[src/rtl/axis_pkg.sv]
// Shared defaults for the AXI-Stream register FIFO slice.
package axis_pkg;
  localparam int unsigned AXIS_DATA_W = 8;
  localparam int unsigned AXIS_DEPTH  = 4;
  localparam int unsigned PKT_CNT_W   = 16;
endpackage

[src/rtl/axis_ready_throttle.sv]
// Periodic accept window: open for THR_ON cycles, closed for THR_OFF, repeating from reset release.
module axis_ready_throttle #(
  parameter int unsigned THR_EN  = 0,
  parameter int unsigned THR_ON  = 3,
  parameter int unsigned THR_OFF = 2
) (
  input  logic clk,
  input  logic rst,
  output logic thr_open
);

  localparam int unsigned PERIOD = THR_ON + THR_OFF;
  localparam int unsigned CNT_W  = (PERIOD > 1) ? $clog2(PERIOD) : 1;

  generate
    if (THR_EN == 0) begin : g_always_open
      logic unused_ok;
      assign unused_ok = clk ^ rst;
      assign thr_open  = 1'b1;
    end else begin : g_periodic
      logic [CNT_W-1:0] phase_q;
      logic [CNT_W-1:0] phase_d;

      always_comb begin
        phase_d = phase_q;
        if (rst) begin
          phase_d = '0;
        end else if (phase_q == CNT_W'(PERIOD - 1)) begin
          phase_d = '0;
        end else begin
          phase_d = phase_q + 1'b1;
        end
      end

      always_ff @(posedge clk) begin
        phase_q <= phase_d;
      end

      // Compare one bit wider so THR_ON equal to a power of two cannot alias to zero.
      assign thr_open = ({1'b0, phase_q} < (CNT_W + 1)'(THR_ON));
    end
  endgenerate

endmodule

[src/rtl/axis_reg_fifo.sv]
// First-word-fall-through AXI-Stream FIFO with registered s_ready, packet counter and optional throttle.
module axis_reg_fifo
  import axis_pkg::*;
#(
  parameter int unsigned DATA_W  = AXIS_DATA_W,
  parameter int unsigned DEPTH   = AXIS_DEPTH,
  parameter int unsigned THR_EN  = 0,
  parameter int unsigned THR_ON  = 3,
  parameter int unsigned THR_OFF = 2
) (
  input  logic                     clk,
  input  logic                     rst,
  input  logic [DATA_W-1:0]        s_data,
  input  logic                     s_valid,
  output logic                     s_ready,
  input  logic                     s_last,
  output logic [DATA_W-1:0]        m_data,
  output logic                     m_valid,
  input  logic                     m_ready,
  output logic                     m_last,
  output logic [$clog2(DEPTH):0]   count,
  output logic [PKT_CNT_W-1:0]     pkt_cnt
);

  localparam int unsigned PTR_W = $clog2(DEPTH);

  typedef struct packed {
    logic              last;
    logic [DATA_W-1:0] data;
  } entry_t;

  entry_t             mem_q [DEPTH];
  logic [PTR_W-1:0]   wr_ptr_q, wr_ptr_d;
  logic [PTR_W-1:0]   rd_ptr_q, rd_ptr_d;
  logic [PTR_W:0]     count_q, count_d;
  logic [PKT_CNT_W-1:0] pkt_cnt_q, pkt_cnt_d;
  logic               thr_open;
  logic               push;
  logic               pop;
  entry_t             rd_entry;

  axis_ready_throttle #(
    .THR_EN (THR_EN),
    .THR_ON (THR_ON),
    .THR_OFF(THR_OFF)
  ) u_throttle (
    .clk     (clk),
    .rst     (rst),
    .thr_open(thr_open)
  );

  // count never exceeds DEPTH, so its MSB alone marks full; m_ready never reaches s_ready.
  assign s_ready  = !rst && !count_q[PTR_W] && thr_open;
  assign m_valid  = !rst && (count_q != '0);
  assign push     = s_valid && s_ready;
  assign pop      = m_valid && m_ready;
  assign rd_entry = mem_q[rd_ptr_q];
  assign m_data   = rd_entry.data;
  assign m_last   = rd_entry.last;
  assign count    = rst ? '0 : count_q;
  assign pkt_cnt  = rst ? '0 : pkt_cnt_q;

  always_comb begin
    wr_ptr_d  = wr_ptr_q;
    rd_ptr_d  = rd_ptr_q;
    count_d   = count_q;
    pkt_cnt_d = pkt_cnt_q;
    if (rst) begin
      wr_ptr_d  = '0;
      rd_ptr_d  = '0;
      count_d   = '0;
      pkt_cnt_d = '0;
    end else begin
      if (push) begin
        wr_ptr_d = wr_ptr_q + 1'b1;
      end
      if (pop) begin
        rd_ptr_d = rd_ptr_q + 1'b1;
        if (rd_entry.last) begin
          pkt_cnt_d = pkt_cnt_q + 1'b1;
        end
      end
      case ({push, pop})
        2'b10:   count_d = count_q + 1'b1;
        2'b01:   count_d = count_q - 1'b1;
        default: count_d = count_q;
      endcase
    end
  end

  always_ff @(posedge clk) begin
    wr_ptr_q  <= wr_ptr_d;
    rd_ptr_q  <= rd_ptr_d;
    count_q   <= count_d;
    pkt_cnt_q <= pkt_cnt_d;
  end

  always_ff @(posedge clk) begin
    if (push) begin
      mem_q[wr_ptr_q] <= '{last: s_last, data: s_data};
    end
  end

endmodule

[config.mk]
export PLATFORM = ihp-sg13g2
export DESIGN_NAME = axis_reg_fifo
export DESIGN_NICKNAME = d
export VERILOG_FILES = /design/src/rtl/axis_pkg.sv /design/src/rtl/axis_ready_throttle.sv /design/src/rtl/axis_reg_fifo.sv
export SDC_FILE = /design/constraint.sdc
export NUM_CORES = 1
export LEC_CHECK = 0
export ABC_AREA = 0
export BUFFER_PORTS_ARGS = -buffer_cell sg13g2_buf_2
export CAP_MARGIN = 20
export CORE_MARGIN = 24
export CORE_UTILIZATION = 45
export DETAILED_ROUTE_END_ITERATION = 12
export GPL_ROUTABILITY_DRIVEN = 0
export PLACE_DENSITY_LB_ADDON = 0.15
export SYNTH_ARGS = -nofsm -noshare
export SYNTH_HDL_FRONTEND = slang
export SYNTH_HIERARCHICAL = 1
export SYNTH_SLANG_ARGS = --single-unit
[constraint.sdc]
create_clock -name clk -period 2.8 [get_ports clk]
set_input_delay 0.42 -clock clk [delete_from_list [all_inputs] [get_ports clk]]
set_output_delay 0.42 -clock clk [all_outputs]
set_load 0.005 [all_outputs]
-- Word-level counts from Yosys, hierarchy flattened
Memories as Yosys holds them, arrays and structs flattened. A register that Yosys moved wholly into a read port is not among the register bits.
Index checks and enable logic that the tools add are counted.
- register bits: 23
- bits in writable memories: 36
- bits of input ports: 13
- output and inout bits: 30
- logic and storage cells: 28
- memories kept: 1
- $add $sub $neg: 5
- equality and inequality tests: 2
- multiplexer cells: 7
- reduce and logical (&&, ||, !) cells: 9
- memories (memory ; words ; bits a word ; rd ports ; clocked after Yosys merged registers in ; wr ports ; RTL line ; source):
    mem_q ; 4 ; 9 ; 1 ; 1 ; 1 ; axis_reg_fifo.sv:32 ; entry_t mem_q [DEPTH];
- operators by type and width (kind ; number):
    16-bit by 1-bit adder with 16-bit output, second input constant ; 1
    16-bit 2-to-1 mux ; 1
    3-bit one-hot mux with 2 select lines ; 1
    2-bit by 1-bit adder with 2-bit output, second input constant ; 2
    1-bit logical AND ; 4
    2-bit 2-to-1 mux ; 2
    3-bit by 1-bit adder with 3-bit output, second input constant ; 1
    3-bit 2-to-1 mux ; 1
    3-bit nonzero test ; 1
    3-bit by 1-bit subtractor with 3-bit output, second input constant ; 1
    2-bit by 1-bit == test with 1-bit output, second input constant ; 1
    2-bit == test, second input constant ; 1
    1-bit logical NOT ; 2
    1-bit 2-to-1 mux ; 2
    2-bit AND reduction ; 1
    2-bit nonzero test ; 1

-- Logic depth before layout (Yosys ltp)
Gate-level depths: netlist (run 1).
- depth after elaboration: 5
- depth in mapped cells: 8
- gate-level depth less buffers: 5

-- By module
The synthesis (run 1) kept the hierarchy.
- modules (own cells, without submodules) (module ; instances ; cells each ; area each (um^2) ; seq. area each (um^2)):
    axis_reg_fifo ; 1 ; 232 ; 5336.2 ; 2988.3
    axis_ready_throttle ; 1 ; 2 ; 14.5 ; 0.0

-- Worst setup path before layout (run 1)
No wires, ideal clock.
- path type: input-to-reg
- start: input rst
- end: memory mem_q[1][0] (netlist bit)
- library setup time: 0.122 ns
- arrival: 1.237 ns
- data required time: 2.678 ns
- path slack: 1.441 ns
- cell stages on the path: 8
- path buffers: 3
- cells stage by stage: buf_4 -> nor2_1 -> and3_1 -> buf_4 -> nand2_1 -> nor2_1 -> buf_4 -> mux2_1
- longest elaborated chain between the ends: 5
- RTL lines (item ; RTL line ; source):
    start: declaration ; axis_reg_fifo.sv:12 ; input logic rst,
    1-bit logical NOT ; axis_reg_fifo.sv:53 ; assign s_ready = !rst && !count_q[PTR_W] && thr_open;
    1-bit logical AND ; axis_reg_fifo.sv:53 ;
    1-bit logical AND ; axis_reg_fifo.sv:55 ; assign push = s_valid && s_ready;
    1-bit 2-to-1 mux ; axis_reg_fifo.sv:99 ; if (push) begin
    1-bit 2-to-1 mux (implied by the code) ; axis_reg_fifo.sv:100 ; mem_q[wr_ptr_q] <= '{last: s_last, data: s_data};
    end: declaration ; axis_reg_fifo.sv:32 ;
No other way between the ends.

==> results of run 1 <==
==> logic make-up after synthesis <==
logic type      after synthesis  share of synthesized area (%)
simple gates                 83                          14.14
buf+inv                      16                          4.408
flops                        61                          55.85
other cells                   2                         0.2713
xor+xnor                     16                          4.340
compound gates               10                          2.035
mux                          46                          18.96
==> final timing paths <==
kind                                                  from                    endpoint  slack, ns  cells past startpoint
worst max register to register     count_q[2]$_SDFFE_PP0P_       mem_q[1][5]$_DFFE_PP_       1.37                      6
worst min-delay path            pkt_cnt_q[13]$_SDFFE_PP0P_  pkt_cnt_q[13]$_SDFFE_PP0P_       0.30                      1
worst max-delay path                              register                   m_data[1]       1.06                      3
worst min register to register  pkt_cnt_q[13]$_SDFFE_PP0P_  pkt_cnt_q[13]$_SDFFE_PP0P_       0.30                      1
==> report_power, final <==
group	total, mW	internal, mW	switching, mW
Combinational	0.260	0.161	0.0996
Sequential	1.33	1.29	0.0364
Clock	0.671	0.432	0.239
==> critical path: cells and delay by family, from the launching register on <==
family / cells / cell delay, ns
multiplexers: 1 / 0.34
flip-flops: 1 / 0.20
buffers and inverters: 2 / 0.46
==> cell usage in the layout (no fill, tap or decap) <==
master	count
nand4_1	4
buf_4	1
nor3_1	6
a21oi_1	1
nor2b_1	19
xor2_1	12
nand3b_1	2
buf_2	42
a21o_1	5
nand3_1	13
and2_1	2
buf_8	16
nand2b_1	1
inv_1	4
buf_1	15
nor3_2	1
mux2_1	37
and4_1	1
nor2_1	20
dfrbpq_1	61
or3_1	2
mux4_1	9
xnor2_1	4
tiehi	62
nand2_1	7
and3_1	5
o21ai_1	4
==> registers in the layout, summed over array words and instances (netlist names), named ones only <==
register / flops
mem_q: 36
pkt_cnt_q: 16
count_q: 3
rd_ptr_q: 2
wr_ptr_q: 2
==> stage by stage <==
stage	cells	worst slack, ns	hold slack (ns)	utilization (%)
floorplan	294	1.441	0.2655	-
global placement	336	1.092	0.2849	52.42
detailed placement	336	1.081	0.2890	52.42
CTS	356	1.018	0.2986	55.96
global route	356	0.9521	0.2873	55.96
finish	356	1.058	0.3006	55.96
==> area by class of cell <==
type | instances | area [um^2]
multi-input combinational | 155 | 2112
sequential | 61 | 2988
fill | 611 | 5079
clock inverter | 3 | 16.33
tie | 62 | 450.0
timing repair buffer | 57 | 489.9
inverter | 1 | 5.443
clock buffer | 17 | 391.9
==> layer usage <==
layer | global-route usage, % | share of wire (%) | vias to the layer above | wire length, um
Metal5 | 0 | 0 | - | 0
Metal4 | 0 | 0.29 | 0 | 24
Metal3 | 7.458 | 42 | 4 | 3543
Metal2 | 13.26 | 57 | 806 | 4769
Metal1 | - | - | 1063 | -
==> metrics.txt, run 1 <==
outcome finished with violations; failing checks fanout limit; maximum vdd ir drop just over 6 mV; H-tree depth 4; crit path max fanout 8; WL final 8.337 mm; max_cap viols 0; Crit. End Element output pin; Yosys top cell area share approximately 56%; fmax 0.5740 GHz; DP HPWL around 6.3 mm; n_taps 0; diodes inserted 0; largest net degree at the start of global routing 17; CP Class register to output pin; Nets ~370; max-fanout violation count 1; Syn. warnings 4; CP max-delay cell buf_1; pwr/cell area around 350 mW/mm^2; RSZ-0062 raised after global routing no; Gate Count Post-Synth ~230; Area Overhead vs Synth 20.62%; total clock sinks 61; 1st-iter DRT viols 85; Gates resized, CTS repair 0; CP peak stage delay about 0.37 ns; Starting Density 46.40%; Synth Cell Area 0.005351 mm^2; Final setup violation count 0; # rows 28; TNS Setup 0 ns; TritonCTS Buffers 17; count of cell types in the netlist 28; Top Ports 43; synth cell count leaders dfrbpq_1, mux2_1, nor2_1; Core ar. between 0.01 and 0.015 mm^2; cell taking the most area after synthesis dfrbpq_1; endpoints failing hold 0; Pre-antenna DRT Iters 4; Avg Cell Area, Syn 22.87 um^2; routed via count approximately 1900; synthesized flop and latch total approximately 60; first-pass GRT wire length 13.34 mm; vias in the first global route around 2100; post-synthesis sequential area ratio 55.85%; largest cells by area after synthesis dfrbpq_1, mux2_1, mux4_1; Rel. slew slack 82.21%; Top FF cell, synth dfrbpq_1; Die Ht 157.0 um; most common cell in the netlist dfrbpq_1; Die Area 0.02466 mm^2; Die X approximately 160 um; fin crit share 62.22%; Final Power around 2.3 mW; share of cells above drive strength 1 between 15 and 20%; Worst Path Arrival ~1.3 ns; clock-pin slew on the worst setup and hold paths approximately 0.030 ns; Max Slew Vio Count 0; clock latency at the later pin of the worst-skew pair roughly 0.33 ns; CTS tree done; initial antenna violation count 0; required time worst endpoint around 2.4 ns; Clock Tree Root buf_4; IO Port Bufs 42; CTS Hold Bufs 0; DR WL/cell ~23 um; Least-Margin Pin Slew 0.4460 ns; clk_skew 0.003728 ns; Via density 5.261; Post-route DRC 0; setup repair bufs after CTS 0; CTS max path bufs 2; Hold WC Path Type register to register; crit path cell chain buf_1 > mux4_1 > buf_2; CP startpoint kind register; Area after DPL 0.006046 mm^2; Global Route Usage Sum between 5 and 6%; fin area between 0.006 and 0.007 mm^2; min cycle time layout approximately 1.7 ns; Final ANT Viol Nets 0; grt ovf 0; leakage power approximately 350 nW
(Power assumes the default switching activity.)
==> run 2: changes to the inputs <==
Settings changed: ABC_AREA 0 to 1.
Clock period 2.8 ns to 1.7 ns, I/O delays scaled along.
==> metrics.txt, run 2 <==
synthesized flop and latch total 61 (unchanged); Top FF cell, synth dfrbpq_1 (unchanged); diodes inserted 0 (unchanged); share of cells above drive strength 1 17.55% (was 16.85%); Metal3 routed WL 4.093 mm (was 3.543 mm); n_taps 0 (unchanged); fmax 0.6784 GHz; Clock Tree Root buf_4 (unchanged); initial antenna violation count 0 (unchanged); Top Ports 43 (unchanged); Crit. End Element output pin (unchanged); Avg Cell Area, Syn 15.61 um^2 (was 22.87 um^2); Die Ht 157.4 um (was 157.0 um); Starting Density 46.71% (was 46.40%); Rel. slew slack 89.81% (was 82.21%); Global Route Usage Sum 5.585% (was 5.011%); grt ovf 0 (unchanged); CP Class register to output pin (unchanged); Die Area 0.02478 mm^2 (was 0.02466 mm^2); CP max-delay cell dfrbpq_1 (was buf_1); clk_skew 0.002245 ns (was 0.003728 ns); clock-pin slew on the worst setup and hold paths 0.03 ns (about the same); TritonCTS Buffers 17 (unchanged); largest cells by area after synthesis dfrbpq_1, nand2_1, o21ai_1 (was dfrbpq_1, mux2_1, mux4_1); routed via count 2441 (was 1873); cell taking the most area after synthesis dfrbpq_1 (unchanged); CP bufs+invs 2 (unchanged); Synth Cell Area 0.005387 mm^2 (was 0.005351 mm^2); IO Port Bufs 42 (unchanged); Metal4 WL 142 um (was 24 um); Post-route DRC 0 (unchanged); Die X 157.4 um (was 157.0 um); Least-Margin Pin Slew 0.2555 ns (was 0.4460 ns); H-tree depth 4 (unchanged); fin area 0.006623 mm^2 (was 0.006454 mm^2); Core ar. 0.01153 mm^2 (unchanged); count of cell types in the netlist 30 (was 28); Final ANT Viol Nets 0 (unchanged); TNS Setup 0 ns (unchanged); CTS Hold Bufs 0 (unchanged); Min Hold Slack 0.1661 ns (was 0.3006 ns); max reg flops 36 (unchanged); CTS tree done (unchanged); Metal2 wire length 5.029 mm (was 4.769 mm); CP peak stage delay 0.33 ns (was 0.37 ns); CP startpoint kind register (unchanged); Top reg by flops mem_q (unchanged); Nets 485 (was 368); # rows 28 (unchanged); 1st-iter DRT viols 145 (was 85); setup repair bufs after CTS 0 (unchanged); max_cap viols 0 (unchanged); DR WL/cell 19.59 um (was 23.42 um); Crit path max-delay family buffers and inverters (unchanged); outcome finished with violations (unchanged); Largest regs mem_q x36, pkt_cnt_q x16, count_q x3 (unchanged); Finished Layout Cells 473 (was 356); RSZ-0062 raised after global routing no (unchanged); pwr/cell area 517.3 mW/mm^2 (was 350.2 mW/mm^2); most common cell after layout, fill and taps aside nand2_1 (was tiehi); clock latency at the later pin of the worst-skew pair 0.33 ns (about the same); crit path max fanout 8 (unchanged); min cycle time layout about 1.5 ns; maximum vdd ir drop 7.993 mV (was 6.117 mV); vias in the first global route 2564 (was 2077); Gate Count Post-Synth 345 (was 234); Syn. warnings 4 (unchanged); endpoints failing hold 0 (unchanged); most frequent cells in the layout nand2_1, tiehi, dfrbpq_1 (was tiehi, dfrbpq_1, buf_2); total clock sinks 61 (unchanged); WL final 9.265 mm (was 8.337 mm); largest net degree at the start of global routing 17 (unchanged); CP Depth 4 (was 3); Area after DPL 0.006214 mm^2 (was 0.006046 mm^2); post-synthesis sequential area ratio 55.48% (was 55.85%); fin crit share 86.71%; Metal4 GRT Util 0% (unchanged); Hold WC Path Type primary input to register (was register to register); Worst Path Arrival 1.22 ns (was 1.32 ns); max-fanout violation count 1 (unchanged); Final setup violation count 0 (unchanged); first-pass GRT wire length 15.29 mm (was 13.34 mm); Max Slew Vio Count 0 (unchanged); DP HPWL 7.224 mm (was 6.345 mm); synth cell count leaders nand2_1, dfrbpq_1, nor2_1 (was dfrbpq_1, mux2_1, nor2_1); Metal3 Resource Use GR 9.005% (was 7.458%); Area Overhead vs Synth 22.94% (was 20.62%); most common cell in the netlist nand2_1 (was dfrbpq_1); CTS max path bufs 2 (unchanged); Post-Place Cells 453 (was 336); Gates resized, CTS repair 0 (unchanged); Via density 5.161 (was 5.261); Pre-antenna DRT Iters 4 (unchanged); FF-to-FF path depth 8 (was 6); crit path cell chain buf_1 > a21oi_1 > a22oi_1 > buf_2 (was buf_1 > mux4_1 > buf_2); required time worst endpoint 1.44 ns (was 2.38 ns); Yosys top cell area share 55.48% (was 55.85%); failing checks fanout limit (unchanged); GRT busiest layer Metal2 (unchanged); GR Layer Usage Metal2 13.89% (was 13.26%); hold path depth 3 (was 1); leakage power 333.6 nW (was 353.1 nW)
-- run 2: changes by cell type after synthesis, sizes merged, moves of 4 or more --
cell	previous run	this run
nand2	7	73
mux2	37	0
inv	1	37
o21ai	4	38
nor2	20	43
a21oi	1	20
nor3	7	22
xor2	12	0
a22oi	0	9
mux4	9	0
nor2b	19	10
nand3	13	5
a21o	5	0
and3	5	1
-- run 2: power by group --
group	internal, mW	total, mW	switching [mW]
Clock	0.713	1.11	0.396
Combinational	0.0865	0.205	0.119
Sequential	2.08	2.11	0.0366
-- run 2: worst paths after layout --
check	to	from	slack, ns
setup / recovery	m_data[3]	register	0.23
hold / removal	mem_q[2][1]$_DFFE_PP_	s_data[1]	0.17
setup reg to reg	pkt_cnt_q[9]$_SDFFE_PP0P_	register	0.32
hold reg to reg	mem_q[1][3]$_DFFE_PP_	mem_q[1][3]$_DFFE_PP_	0.29
-- run 2: through the flow --
stage | util, % | setup slack [ns] | power [mW]
global route | 57.43 | 0.09022 | 3.562
CTS | 57.43 | 0.1965 | 3.452
detailed placement | 53.89 | 0.2593 | 2.338
global placement | 53.89 | 0.3245 | 2.333
finish | 57.43 | 0.2259 | 3.426
floorplan | - | 0.5393 | 2.251
-- run 2: cells by family after synthesis --
kind of cell	synth area share (%)
compound gates	12.22
buf+inv	7.040
other cells	0.2695
xor+xnor	0.5389
simple gates	24.45
flops	55.48
-- run 2: cell type report --
class | instances | area (um^2)
inverter | 37 | 235.9
sequential | 61 | 2988
clock buffer | 17 | 391.9
tie | 62 | 450.0
clock inverter | 3 | 16.33
timing repair buffer | 63 | 535.2
multi-input combinational | 230 | 2005
fill | 666 | 4910
-- run 2: tightest hold or removal path, stage by stage --
cell     delay (ns)
buf_2          0.06
inv_1          0.07
o21ai_1        0.08
-- run 2: metal layers --
| metal | up-vias | share of wire, % |
|---|---|---|
| Metal5 | - | 0 |
| Metal2 | 1052 | 54 |
| Metal3 | 26 | 44 |
| Metal4 | 0 | 1.5 |
| Metal1 | 1363 | - |
==> run 3: changes to the inputs <==
Clock period 1.7 ns to 1.6 ns, I/O delays scaled along.
==> metrics.txt, run 3 (same netlist as run 2, synthesis figures left out) <==
outcome finished with violations (unchanged); failing checks fanout limit (unchanged); Die Area 0.02478 mm^2 (unchanged); diodes inserted 0 (unchanged); H-tree depth 4 (unchanged); fmax slightly below 0.7 GHz; Final ANT Viol Nets 0 (unchanged); DR WL/cell 19.60 um (was 19.59 um); grt ovf 0 (unchanged); setup repair bufs after CTS 0 (unchanged); Metal4 GRT Util 0% (unchanged); Pre-antenna DRT Iters 4 (unchanged); TNS Setup 0 ns (unchanged); Final WS setup 0.1551 ns (was 0.2259 ns); Max Slew Vio Count 0 (unchanged); Core ar. 0.01153 mm^2 (unchanged); min cycle time layout approximately 1.4 ns; clock latency at the later pin of the worst-skew pair 0.33 ns (about the same); Crit. End Element output pin (unchanged); Nets 486 (was 485); vias in the first global route 2620 (was 2564); Starting Density 46.71% (unchanged); total clock sinks 61 (unchanged); max-fanout violation count 1 (unchanged); Final Power 3.656 mW (was 3.426 mW); leakage power 335.7 nW (was 333.6 nW); max reg flops 36 (unchanged); WL final 9.289 mm (was 9.265 mm); hold path depth 3 (unchanged); Top Ports 43 (unchanged); fin crit share around nine tenths; max_cap viols 0 (unchanged); first-pass GRT wire length 15.36 mm (was 15.29 mm); # rows 28 (unchanged); IO Port Bufs 42 (unchanged); crit path max fanout 8 (unchanged); pwr/cell area 551.3 mW/mm^2 (was 517.3 mW/mm^2); clk_skew 0.006249 ns (was 0.002245 ns); CTS Hold Bufs 0 (unchanged); Rel. slew slack 88.38% (was 89.81%); Worst Path Arrival 1.20 ns (was 1.22 ns); FILL cells 651 (was 666); Die X 157.4 um (unchanged); CP startpoint kind register (unchanged); Final setup violation count 0 (unchanged); maximum vdd ir drop 6.852 mV (was 7.993 mV); endpoints failing hold 0 (unchanged); Gates resized, CTS repair 0 (unchanged); Top reg by flops mem_q (unchanged); required time worst endpoint 1.36 ns (was 1.44 ns); most frequent cells in the layout nand2_1, tiehi, dfrbpq_1 (unchanged); Clock Tree Root buf_4 (unchanged); DP HPWL 7.137 mm (was 7.224 mm); FF-to-FF path depth 8 (unchanged); RSZ-0062 raised after global routing no (unchanged); most common cell after layout, fill and taps aside nand2_1 (unchanged); n_taps 0 (unchanged); Die Ht 157.4 um (unchanged); Global Route Usage Sum 5.622% (was 5.585%); GR Layer Usage Metal2 13.85% (was 13.89%); share of cells above drive strength 1 17.72% (was 17.55%); Largest regs mem_q x36, pkt_cnt_q x16, count_q x3 (unchanged); Least-Margin Pin Slew 0.2913 ns (was 0.2555 ns); Via density 5.249 (was 5.161); Post-route DRC 0 (unchanged); Metal3 Resource Use GR 9.163% (was 9.005%); clock-pin slew on the worst setup and hold paths 0.03 ns (about the same); Area Overhead vs Synth 23.11% (was 22.94%); initial antenna violation count 0 (unchanged); TritonCTS Buffers 17 (unchanged); routed via count 2488 (was 2441); CP Class register to output pin (unchanged); GRT busiest layer Metal2 (unchanged); Place WS 0.09812 ns (was 0.2593 ns); 1st-iter DRT viols 102 (was 145); largest net degree at the start of global routing 17 (unchanged); CTS max path bufs 2 (unchanged); CTS tree done (unchanged); Hold WC Path Type primary input to register (unchanged)
-- run 3: per-layer routing --
layer | wire (um) | vias up
Metal5 | 0 | -
Metal4 | 253 | 0
Metal3 | 4109 | 42
Metal2 | 4926 | 1086
Metal1 | - | 1360
-- run 3: layout make-up --
class / instances / area [um^2] / area share, %
clock buffers: 17 / 391.9 / 5.910
flip-flops and latches: 61 / 2988 / 45.06
inverters: 37 / 235.9 / 3.557
tie cells: 62 / 450.0 / 6.785
multi-input cells: 230 / 2005 / 30.23
repair buffers: 64 / 544.3 / 8.208
clock inverters: 3 / 16.33 / 0.2462
-- run 3: stage by stage --
| step | cells | cell area (um^2) | util (%) | hold WS, ns |
|---|---|---|---|---|
| 2_1_floorplan | 405 | 5822 | - | 0.2680 |
| 3_3_place_gp | 454 | 6223 | 53.96 | 0.2773 |
| 3_5_place_dp | 454 | 6223 | 53.96 | 0.2820 |
| 4_1_cts | 474 | 6632 | 57.50 | 0.1321 |
| 5_1_grt | 474 | 6632 | 57.50 | 0.1186 |
| 6_report | 474 | 6632 | 57.50 | 0.1381 |
-- run 3: worst paths after layout --
| check | to | start | slack (ns) |
|---|---|---|---|
| max | m_data[3] | register | 0.16 |
| min | mem_q[1][7]$_DFFE_PP_ | s_data[7] | 0.14 |
| max reg2reg | pkt_cnt_q[9]$_SDFFE_PP0P_ | register | 0.25 |
| min reg2reg | mem_q[2][7]$_DFFE_PP_ | mem_q[2][7]$_DFFE_PP_ | 0.29 |
-- run 3: power by group --
part / total, mW / internal (mW) / switching, mW
clock network: 1.19 / 0.758 / 0.433
registers: 2.24 / 2.20 / 0.0397
logic: 0.220 / 0.0924 / 0.128
-- run 3: worst max-delay path, stage by stage (launching register included) --
cell      delay (ns)
dfrbpq_1        0.33
buf_1           0.23
a21oi_1         0.11
a22oi_1         0.10
buf_2           0.10
